<file path="src/rtl/ram_pkg.sv">
// Shared constants and FSM state encoding for the 64x16 RAM responder.
package ram_pkg;
  localparam int AW    = 6;
  localparam int DW    = 16;
  localparam int DEPTH = 64;
  // clr_cnt carries one extra bit so the end of the fill never aliases to address 0
  localparam int CNT_W = AW + 1;

  typedef enum logic {
    CLEAR = 1'b0,
    SERVE = 1'b1
  } state_e;
endpackage

</file>
<file path="src/rtl/ram64_responder_ram.sv">
// RAM64_Optim: 64x16 storage, combinational read of address, write on the edge when load=1.
// Contents are not reset; the responder zero-fills them after every reset.
module RAM64_Optim
  import ram_pkg::*;
(
  input  logic [DW-1:0] in,
  input  logic          CLK,
  input  logic          load,
  input  logic [AW-1:0] address,
  output logic [DW-1:0] out
);
  logic [DW-1:0] mem_q [DEPTH];

  // single write port
  always_ff @(posedge CLK) begin
    if (load) mem_q[address] <= in;
  end

  assign out = mem_q[address];
endmodule

</file>
<file path="src/rtl/ram64_responder.sv">
// ram64_responder: valid/ready front end for RAM64_Optim. Zero-fills after reset, then
// serves posted writes and latency-1 reads with a single held response register.
module ram64_responder
  import ram_pkg::*;
(
  input  logic          CLK,
  input  logic          rst_n,
  input  logic          req_valid,
  output logic          req_ready,
  input  logic          req_write,
  input  logic [AW-1:0] req_addr,
  input  logic [DW-1:0] req_wdata,
  output logic          rsp_valid,
  input  logic          rsp_ready,
  output logic [DW-1:0] rsp_rdata,
  output logic          init_done
);
  state_e           state_q, state_d;
  logic [CNT_W-1:0] clr_cnt_q, clr_cnt_d;
  logic             rsp_valid_q, rsp_valid_d;
  logic [DW-1:0]    rsp_rdata_q, rsp_rdata_d;
  logic             init_done_q, init_done_d;

  logic             accept;
  logic             ram_load;
  logic [AW-1:0]    ram_addr;
  logic [DW-1:0]    ram_in;
  logic [DW-1:0]    ram_out;

  // a held, undrained response blocks every request, writes included
  assign req_ready = (state_q == SERVE) & (~rsp_valid_q | rsp_ready);
  assign accept    = req_valid & req_ready;

  RAM64_Optim u_ram (
    .in      (ram_in),
    .CLK     (CLK),
    .load    (ram_load),
    .address (ram_addr),
    .out     (ram_out)
  );

  // next-state: fill sequencing in CLEAR, request/response bookkeeping in SERVE
  always_comb begin
    state_d     = state_q;
    clr_cnt_d   = clr_cnt_q;
    rsp_valid_d = rsp_valid_q;
    rsp_rdata_d = rsp_rdata_q;
    init_done_d = init_done_q;
    ram_load    = 1'b0;
    ram_addr    = req_addr;
    ram_in      = req_wdata;
    case (state_q)
      CLEAR: begin
        ram_load  = 1'b1;
        ram_addr  = clr_cnt_q[AW-1:0];
        ram_in    = '0;
        clr_cnt_d = clr_cnt_q + 1'b1;
        if (clr_cnt_q == CNT_W'(DEPTH - 1)) begin
          state_d     = SERVE;
          init_done_d = 1'b1;
        end
      end
      SERVE: begin
        ram_load = accept & req_write;
        if (accept & ~req_write) begin
          // new read reloads the register even while the old one drains
          rsp_valid_d = 1'b1;
          rsp_rdata_d = ram_out;
        end else if (rsp_ready) begin
          rsp_valid_d = 1'b0;
        end
      end
      default: state_d = CLEAR;
    endcase
  end

  // state registers with synchronous active-low reset
  always_ff @(posedge CLK) begin
    if (!rst_n) begin
      state_q     <= CLEAR;
      clr_cnt_q   <= '0;
      rsp_valid_q <= 1'b0;
      rsp_rdata_q <= '0;
      init_done_q <= 1'b0;
    end else begin
      state_q     <= state_d;
      clr_cnt_q   <= clr_cnt_d;
      rsp_valid_q <= rsp_valid_d;
      rsp_rdata_q <= rsp_rdata_d;
      init_done_q <= init_done_d;
    end
  end

  assign rsp_valid = rsp_valid_q;
  assign rsp_rdata = rsp_rdata_q;
  assign init_done = init_done_q;
endmodule

</file>
<file path="config.mk">
export PLATFORM = asap7
export DESIGN_NAME = ram64_responder
export DESIGN_NICKNAME = d
export VERILOG_FILES = /design/src/rtl/ram_pkg.sv /design/src/rtl/ram64_responder_ram.sv /design/src/rtl/ram64_responder.sv
export SDC_FILE = /design/constraint.sdc
export NUM_CORES = 1
export LEC_CHECK = 0
export ABC_AREA = 1
export BUFFER_PORTS_ARGS = -buffer_cell BUFx2_ASAP7_75t_R
export CAP_MARGIN = 20
export CORE_UTILIZATION = 60
export CORNER = TC
export CTS_CLUSTER_SIZE = 14
export DETAILED_ROUTE_END_ITERATION = 7
export PLACE_DENSITY = 0.85
export SLEW_MARGIN = 40
export SYNTH_ARGS = -nofsm -noshare
export SYNTH_HDL_FRONTEND = slang
export SYNTH_SLANG_ARGS = --single-unit
</file>
<file path="constraint.sdc">
# times in ps, capacitances in fF
create_clock -name CLK -period 530 [get_ports CLK]
set_input_delay 53 -clock CLK [delete_from_list [all_inputs] [get_ports CLK]]
set_output_delay 53 -clock CLK [all_outputs]
set_load 1 [all_outputs]
</file>
==> metrics, run 1 <==
Worst-Skew Late Latency ~110 ps; syn nets just under 6000; Switching Power approximately 1.2 mW; pwr/cell area about 6300 mW/mm2; flop and latch count out of synthesis 1050; fin. max-slew vios 0; layout cell share with drive strength beyond 1 0.1802; adder-cell share of the synthesized area 0; Final nets 5612; Max stage delay on crit path roughly 59 ps; CP Launch Type flip-flop; CTS sink cnt between 1000 and 1500; CP max stage cell DFFHQNx1; synth cell count leaders NOR2x1, DFFHQNx1, AO21x1; hold_sp req_wdata[15]; Starting Density 0.6027; Max-slew headroom 0.02776; grt ovf 0; RSZ-0062 raised after global routing no; Vias/cell approximately 8.4; Comb pwr share 0.100; cells along the critical path INVx3, NOR2x1, BUFx24, BUFx24, OAI21x1, NAND3x1, NAND2x1, OAI21x1, NAND3x1, NOR2x1, AOI21x1; gpl congestion 0.5834; hold crit path type input pin to flip-flop; f_max approximately 2 GHz; Synth async-reset ratio 0; Final Cycle Share 0.9650; CTS max path bufs 3; CP Capture Type flip-flop; Max FO, Critical Path 88; internal power around 3.7 mW; final core utilization 0.6131; DIE WIDTH between 30 and 40 um; Setup Skew approximately 14 ps; largest area contributor in the netlist DFFHQNx1; DIE HEIGHT between 30 and 40 um; first-pass GRT wire length about 24000 um; area delta synth->final 1.721%; ANT cells 0; Final Setup Violations 0; simple-gate portion of the synthesized area 0.3267; Compound-Gate Fraction of Synth Area 0.2080; max cap viols 0; hpwl dp 10090 um; register area share after synthesis 0.3993; share of the synthesized area in the top cell type 0.3993; XOR/XNOR Fraction of Synth Area 0; CTS H-tree depth 3; Pwr Total around 5 mW; CP Class flip-flop to flip-flop; post-route ant nets 0; setup_tns 0 ps; Core ar. ~0.0013 mm2; die area 0.001425 mm2; Hold Violations, Final 0; DRC viols 0; actual slew at the worst max-slew pin 311.1 ps; port buffer count 45; reg2reg setup slack between 15 and 20 ps; status finished, final reports clean; main combinational cell family by area after synthesis simple AND/OR/NAND/NOR gates; Leakage approximately 750 nW; Initial DRC Count 1030; Critical Path Sink rsp_rdata[4]; RR Endpoint rsp_rdata[4]; CTS Root Buffer Type BUFx8; drt pass-1 iters 5; gr usage total 0.1341; crit path from state_q; ranking of synthesized cells by area DFFHQNx1, NOR2x1, AO21x1, NAND3x1, NAND2x1; vias in the first global route roughly 43000; top_reg_cell synth DFFHQNx1; wire per inst around 2.8 um; worst vdd ir 0.002866 V; CTS Buf Count 84; CTS tree built; largest net degree at the start of global routing around 240; post-synthesis instance total approximately 5900; YS warnings 1; reg2reg start state_q; Seq pwr share 0.511; switching share of power 0.2425; Worst EP arrival ~600 ps; FP Rows between 100 and 150; min Tclk post-route 511.4 ps; Post-Route WL roughly 16000 um; Syn Area/Cell between 0.1 and 0.15 um2; R2R depth 11; Worst-path clk slew 13 ps; Clock Power Share 0.389; post-synthesis cell type count 28; Critical Path RT slightly above 600 ps; I/O pin count 46; routed via count roughly 50000; post-synth design cell area 766.8 um2; most common cell in the netlist NOR2x1; hold_ws just under 8 ps
per-stage QoR:
stage	area, um2	std cells	setup slack, ps
3_5_place_dp	749.1	5815	58.31
2_1_floorplan	766.8	5875	184.2
4_1_cts	776.8	5910	49.64
5_1_grt	780.0	5920	20.92
6_report	780.0	5920	18.55
3_3_place_gp	745.3	5803	67.50
power by group through the flow:
stage                     Combinational (mW)  Sequential [mW]  Clock (mW)
after floorplan                        0.421             2.58           0
after global placement                 0.471             2.58           0
after detailed placement               0.481             2.58           0
after CTS                              0.483             2.52        1.91
after global routing                   0.508             2.52        1.98
final                                  0.492             2.52        1.92
area by class of cell:
cell class	count	area [um2]
fill	5960	492.2
timing repair buffer	154	21.04
inverter	128	5.715
clock buffer	86	26.27
sequential	1050	306.2
clock inverter	4	1.108
multi-input combinational	4167	410.0
tap	331	9.652
kinds of logic (layout without fill, tap and decap cells):
| group | after synthesis | count (layout) |
|---|---|---|
| and+or+nand+nor | 2537 | 2537 |
| AOI/OAI and AO/OA | 1630 | 1630 |
| DFF | 1050 | 1050 |
| buffers and inverters | 658 | 372 |
state kept, by name, indices dropped and copies added (netlist names):
register     flops
rsp_rdata       16
state_q          1
u_ram.mem_q   1024
clr_cnt_q        7
init_done        1
rsp_valid        1
worst max-delay path: cells and delay by family (launching register included):
kind / cells / cell delay, ps
AND/OR/NAND/NOR: 5 / 129
buffers and inverters: 3 / 115
AO/OA/AOI/OAI: 3 / 83
flip-flops: 1 / 59
layer usage:
| metal | wire length [um] | global-route usage |
|---|---|---|
| M6 | 14 | 0 |
| M4 | 2218 | 0.03253 |
| M3 | 7966 | 0.2719 |
| M5 | 294 | 0.02043 |
| M2 | 5889 | 0.3282 |
| M7 | 0 | 0 |
worst min path at each step:
stage,to,slack (ps),cells after the start
5_1_grt,u_ram.mem_q[45][15],0.2,4
3_3_place_gp,u_ram.mem_q[47][15],65,2
6_report,u_ram.mem_q[45][15],8,4
4_1_cts,u_ram.mem_q[40][5],4,3
2_1_floorplan,u_ram.mem_q[47][0],64,2
3_5_place_dp,u_ram.mem_q[47][10],65,2
repair_timing:
action,in CTS,in global routing
hold buffers,5,1
gates resized for setup,0,0
endpoints found under the hold margin,8,1
setup buffers,0,0
setup endpoints to repair,0,0
placed cells by master, fill, tap and decap left out:
cell type | synthesis | final
AND2x2 | 102 | 102
AND3x1 | 142 | 142
AND3x4 | 6 | 6
AND5x1 | 1 | 1
AO21x1 | 767 | 767
AO21x2 | 356 | 356
AOI21x1 | 17 | 17
BUFx10 | 0 | 8
BUFx12 | 0 | 3
BUFx12f | 2 | 3
BUFx16f | 0 | 83
BUFx2 | 361 | 51
BUFx24 | 0 | 10
BUFx3 | 93 | 47
BUFx6f | 44 | 26
BUFx8 | 0 | 9
CKINVDCx11 | 0 | 1
CKINVDCx16 | 0 | 1
DFFHQNx1 | 1050 | 1050
INVx1 | 121 | 121
INVx2 | 6 | 6
INVx3 | 1 | 1
INVx8 | 0 | 2
NAND2x1 | 557 | 557
NAND2x2 | 15 | 15
NAND3x1 | 320 | 320
NOR2x1 | 1140 | 1140
NOR2x2 | 62 | 62
OA211x2 | 1 | 1
OA21x2 | 214 | 214
OAI21x1 | 273 | 273
OAI22x1 | 2 | 2
OR3x1 | 192 | 192
No activity file was read; power rests on OpenSTA's default activity.
==> inputs of run 2 (changes only) <==
- BUFFER_PORTS_ARGS: -buffer_cell BUFx2_ASAP7_75t_R -> -buffer_cell BUFx4_ASAP7_75t_R
- clock period: 530 -> 600 ps (I/O delays scaled with it)
==> metrics, run 2 (synthesis results as in run 1) <==
first-pass GRT wire length 24810 um (was 24490 um); Max stage delay on crit path 97 ps (was 59 ps); worst vdd ir 0.003277 V (was 0.002866 V); commonest cells after routing, fill and taps aside NOR2x1, DFFHQNx1, AO21x1 (unchanged); CTS tree built (unchanged); Max-slew headroom -0.03517 (was 0.02776); reg2reg start state_q (unchanged); Setup Skew 12.27 ps (was 13.68 ps); area delta synth->final 2.204% (was 1.721%); RR Endpoint rsp_rdata[14] (was rsp_rdata[4]); fin. max-slew vios 36 (was 0); max cap viols 0 (unchanged); CP Class flip-flop to flip-flop (unchanged); DIE HEIGHT 37.75 um (unchanged); Largest register FFs 1024 (unchanged); layout cell share with drive strength beyond 1 0.1803 (was 0.1802); M3 usage 0.2783 (was 0.2719); CTS Root Buffer Type BUFx8 (unchanged); Worst-Skew Late Latency 109 ps (was 111 ps); Critical Path Sink rsp_rdata[14] (was rsp_rdata[4]); Post-Route WL 16600 um (was 16380 um); FF+latch area 306.2 um2 (unchanged); port buffer count 45 (unchanged); failing checks max-slew violations; f_max 1.739 GHz (was 1.955 GHz); Final nets 5612 (unchanged); post-route ant nets 0 (unchanged); FP Rows 132 (unchanged); cell mode on critical path BUFx24; number of fill cells 5898 (was 5960); M4 GRT Util 0.04048 (was 0.03253); DRC viols 0 (unchanged); die area 0.001425 mm2 (unchanged); pwr/cell area 5556 mW/mm2 (was 6323 mW/mm2); Core ar. 0.001272 mm2 (unchanged); grt ovf 0 (unchanged); Leakage 763.2 nW (was 752.0 nW); post-CTS setup buffer count 0 (unchanged); setup ws final 24.83 ps (was 18.55 ps); status finished with violations (was finished, final reports clean); hpwl dp 10080 um (was 10090 um); Vias/cell 8.430 (was 8.419); hold crit path type input pin to flip-flop (unchanged); DIE WIDTH 37.75 um (unchanged); Max FO, Critical Path 88 (unchanged); routed via count 49910 (was 49840); vias in the first global route 43560 (was 43070); min Tclk post-route 575.2 ps (was 511.4 ps); ANT cells 0 (unchanged); reg2reg setup slack 25 ps (was 19 ps); drt pass-1 iters 4 (was 5); Hold Violations, Final 0 (unchanged); Worst EP arrival 664 ps (was 602 ps); Starting Density 0.6027 (unchanged); actual slew at the worst max-slew pin 331.3 ps (was 311.1 ps); commonest non-fill, non-tap cell in the layout NOR2x1 (unchanged); gpl congestion 0.6032 (was 0.5834); post-CTS resize count 0 (unchanged); RSZ-0062 raised after global routing no (unchanged); cells along the critical path INVx3, NOR2x1, BUFx24, BUFx24, BUFx24, OAI21x1, NAND3x1, NAND2x1, OAI21x1, NAND3x1, NOR2x1, AOI21x1 (was INVx3, NOR2x1, BUFx24, BUFx24, OAI21x1, NAND3x1, NAND2x1, OAI21x1, NAND3x1, NOR2x1, AOI21x1); wire per inst 2.804 um (was 2.767 um); busiest grt layer M2 (unchanged); I/O pin count 46 (unchanged); CTS max path bufs 3 (unchanged); dpl ws 82.92 ps (was 58.31 ps); Critical Path RT 689 ps (was 621 ps); Final Setup Violations 0 (unchanged); hold buffer count at cts 4 (was 5); Worst-path clk slew 13 ps (about the same); setup_tns 0 ps (unchanged); CTS sink cnt 1050 (unchanged); CP max stage cell DFFHQNx1 (unchanged); CP Capture Type flip-flop (unchanged); GR Util M2 0.3243 (was 0.3282); Initial DRC Count 971 (was 1030); Final Cycle Share 0.9586 (was 0.9650); crit path from state_q (unchanged); R2R depth 12 (was 11); CP Launch Type flip-flop (unchanged); Placed Instances 5811 (was 5815); largest net degree at the start of global routing 122 (was 242); Multi-input gate area 410.0 um2 (unchanged); gr usage total 0.1358 (was 0.1341); Pwr Total 4.354 mW (was 4.932 mW); CTS Buf Count 84 (unchanged); fin cells 5921 (was 5920); Largest Register u_ram.mem_q (unchanged); CTS H-tree depth 3 (unchanged)
==> run 2: changes by cell type in the layout (fill, tap and decap cells not counted), sizes merged <==
cell     delta
BUF         -2
CKINVDC     +1
INV         +2
==> run 2: through the flow <==
stage	util	cell area [um2]	hold slack, ps
6_report	0.6160	783.7	12.38
2_1_floorplan	-	766.8	64.21
3_5_place_dp	0.5899	750.4	65.17
4_1_cts	0.6119	778.4	2.368
5_1_grt	0.6160	783.7	3.699
3_3_place_gp	0.5858	745.2	65.43
==> run 2: power breakdown <==
group | internal, mW | total [mW] | switching (mW)
combinational | 0.184 | 0.434 | 0.250
clock | 0.920 | 1.69 | 0.774
sequential | 2.18 | 2.23 | 0.0419
total | 3.29 | 4.35 | 1.07
==> run 2: worst min-delay path by stage <==
stage                  startpoint                   to  slack, ps  cells after the start
6_report            req_wdata[15]  u_ram.mem_q[40][15]         12                      3
5_1_grt             req_wdata[15]  u_ram.mem_q[44][15]          4                      3
4_1_cts             req_wdata[15]  u_ram.mem_q[41][15]          2                      3
3_5_place_dp   u_ram.mem_q[47][0]   u_ram.mem_q[47][0]         65                      2
3_3_place_gp   u_ram.mem_q[47][1]   u_ram.mem_q[47][1]         65                      2
2_1_floorplan  u_ram.mem_q[47][0]   u_ram.mem_q[47][0]         64                      2
==> run 2: cell type report <==
type | instances | share of cell area
Sequential cell | 1050 | 0.3907
Multi-Input combinational cell | 4167 | 0.5232
Timing Repair Buffer | 154 | 0.03116
Clock buffer | 84 | 0.03271
Tap cell | 331 | 0.01232
Clock inverter | 7 | 0.002642
Inverter | 128 | 0.007293
==> run 2: per-layer routing <==
| layer | part of all wire | wire length (um) |
|---|---|---|
| M2 | 0.35 | 5882 |
| M6 | 0 | 0 |
| M7 | 0 | 0 |
| M3 | 0.49 | 8143 |
| M4 | 0.14 | 2302 |
| M5 | 0.016 | 273 |
==> run 2: critical path, delay by kind of cell (launching register included) <==
kind | cells | cell delay, ps
compound gates | 3 | 79
buf+inv | 4 | 153
flops | 1 | 97
simple gates | 5 | 132
==> inputs of run 3 (changes only) <==
- PLACE_DENSITY: 0.85 -> not set
- PLACE_DENSITY_LB_ADDON: not set -> 0.2
==> metrics, run 3 (synthesis results as in run 1) <==
status finished with violations (unchanged); failing checks max-slew violations, negative setup slack (was max-slew violations); layout cell share with drive strength beyond 1 0.1860 (was 0.1803); drt pass-1 iters 4 (unchanged); WL M3 8012 um (was 8143 um); DIE HEIGHT 37.75 um (unchanged); FP Rows 132 (unchanged); Max FO, Critical Path 113 (was 88); M4 WL 2090 um (was 2302 um); Worst-Skew Late Latency 109 ps (about the same); Final nets 5651 (was 5612); number of fill cells 6455 (was 5898); Worst-path clk slew 14 ps (was 13 ps); CP Class flip-flop to flip-flop (unchanged); vias in the first global route 42490 (was 43560); post-CTS setup buffer count 0 (unchanged); Worst EP arrival 699 ps (was 664 ps); Post-Route WL 17270 um (was 16600 um); Hold Violations, Final 0 (unchanged); DIE WIDTH 37.75 um (unchanged); hpwl dp 10660 um (was 10080 um); hold buffer count at cts 4 (unchanged); grt ovf 0 (unchanged); first-pass GRT wire length 25400 um (was 24810 um); CP Launch Type flip-flop (unchanged); CP Capture Type flip-flop (unchanged); Leakage 777.4 nW (was 763.2 nW); DRC viols 0 (unchanged); Initial DRC Count 1034 (was 971); routed via count 49610 (was 49910); die area 0.001425 mm2 (unchanged); CTS Root Buffer Type BUFx8 (unchanged); actual slew at the worst max-slew pin 471.2 ps (was 331.3 ps); fin. max-slew vios 63 (was 36); setup_tns -38.31 ps (was 0 ps); WL M2 6767 um (was 5882 um); Max-slew headroom -0.4725 (was -0.03517); CTS Buf Count 84 (unchanged); CP max stage cell OA21x2 (was DFFHQNx1); post-route ant nets 0 (unchanged); pwr/cell area 5543 mW/mm2 (was 5556 mW/mm2); CTS H-tree depth 3 (unchanged); Largest Register u_ram.mem_q (unchanged); Max stage delay on crit path 74 ps (was 97 ps); worst vdd ir 0.002908 V (was 0.003277 V); gr usage total 0.1421 (was 0.1358); gpl congestion 0.5996 (was 0.6032); port buffer count 45 (unchanged); ANT cells 0 (unchanged); wire per inst 2.897 um (was 2.804 um); largest net degree at the start of global routing 114 (was 122); setup ws final -9.106 ps (was 24.83 ps); commonest cells after routing, fill and taps aside NOR2x1, DFFHQNx1, AO21x1 (unchanged); Multi-input gate area 410.0 um2 (unchanged); f_max 1.642 GHz (was 1.739 GHz); I/O pin count 46 (unchanged); Largest register FFs 1024 (unchanged); Critical Path RT 690 ps (was 689 ps); hold_ws 12.56 ps (was 12.38 ps); Starting Density 0.6027 (unchanged); CTS tree built (unchanged); commonest non-fill, non-tap cell in the layout NOR2x1 (unchanged); CTS sink cnt 1050 (unchanged); max cap viols 0 (unchanged); Final Setup Violations 6 (was 0); RSZ-0062 raised after global routing no (unchanged); Setup Skew 11.92 ps (was 12.27 ps); hold crit path type input pin to flip-flop (unchanged); FF+latch area 306.2 um2 (unchanged); area delta synth->final 2.848% (was 2.204%); cells along the critical path INVx3, NOR2x1, BUFx24, BUFx24, OA21x2, OR3x1, NAND2x1, OAI21x1, NAND2x1, NOR2x1, AOI21x1 (was INVx3, NOR2x1, BUFx24, BUFx24, BUFx24, OAI21x1, NAND3x1, NAND2x1, OAI21x1, NAND3x1, NOR2x1, AOI21x1); post-CTS resize count 0 (unchanged); min Tclk post-route 609.1 ps (was 575.2 ps); CTS max path bufs 3 (unchanged); Vias/cell 8.323 (was 8.430); Final Cycle Share 1.015 (was 0.9586); Core ar. 0.001272 mm2 (unchanged)
## run 3: cell types whose count changed in the layout (fill, tap and decap cells not counted), moves of 2 or more
cell / previous run / this run
BUFx3: 35 / 50
BUFx10: 8 / 18
BUFx16f: 79 / 87
BUFx12f: 2 / 9
BUFx24: 14 / 7
BUFx6f: 33 / 39
BUFx12: 9 / 11
CKINVDCx20: 2 / 0
## run 3: power by group
part	internal, mW	switching, mW
sequential	2.18	0.0409
combinational	0.183	0.254
clock	0.944	0.764
total	3.31	1.06
## run 3: final timing paths
kind	start	endpoint	slack [ps]	depth (start not counted)
worst max-delay path	state_q	rsp_rdata[2]	-9	11
worst min-delay path	req_wdata[4]	u_ram.mem_q[5][4]	13	3
worst max register to register	state_q	rsp_rdata[2]	-9	11
worst min register to register	u_ram.mem_q[47][5]	u_ram.mem_q[47][5]	66	2
## run 3: area by class of cell
cell class,count,area share
sequential,1050,0.3883
timing repair buffer,193,0.03753
clock buffer,87,0.03372
clock inverter,4,0.001109
multi-input combinational,4167,0.5199
tap,331,0.01224
inverter,128,0.007247
## run 3: per-stage QoR
stage	cells	setup slack (ps)	instance area [um2]	util	power, mW
after floorplan	5875	254.2	766.8	-	2.649
after global placement	5815	104.3	747.6	0.5876	2.703
after detailed placement	5834	128.0	752.6	0.5916	2.707
after CTS	5929	124.8	780.4	0.6135	4.365
after global routing	5960	80.75	788.6	0.6199	4.454
final	5960	-9.106	788.6	0.6199	4.371
## run 3: worst max-delay path: cells and delay by family, from the launching register on
| family | cells | cell delay [ps] |
|---|---|---|
| simple gates | 5 | 135 |
| compound gates | 3 | 102 |
| buf+inv | 3 | 124 |
| flops | 1 | 60 |
## run 3: metal layers
layer | up-vias | share of wire | GRT usage
M1 | 18760 | - | -
M2 | 27490 | 0.39 | 0.3624
M3 | 3090 | 0.46 | 0.2754
M4 | 268 | 0.12 | 0.03475
M5 | 0 | 0.023 | 0.02271
M6 | 0 | 0 | 0
M7 | - | 0 | 0
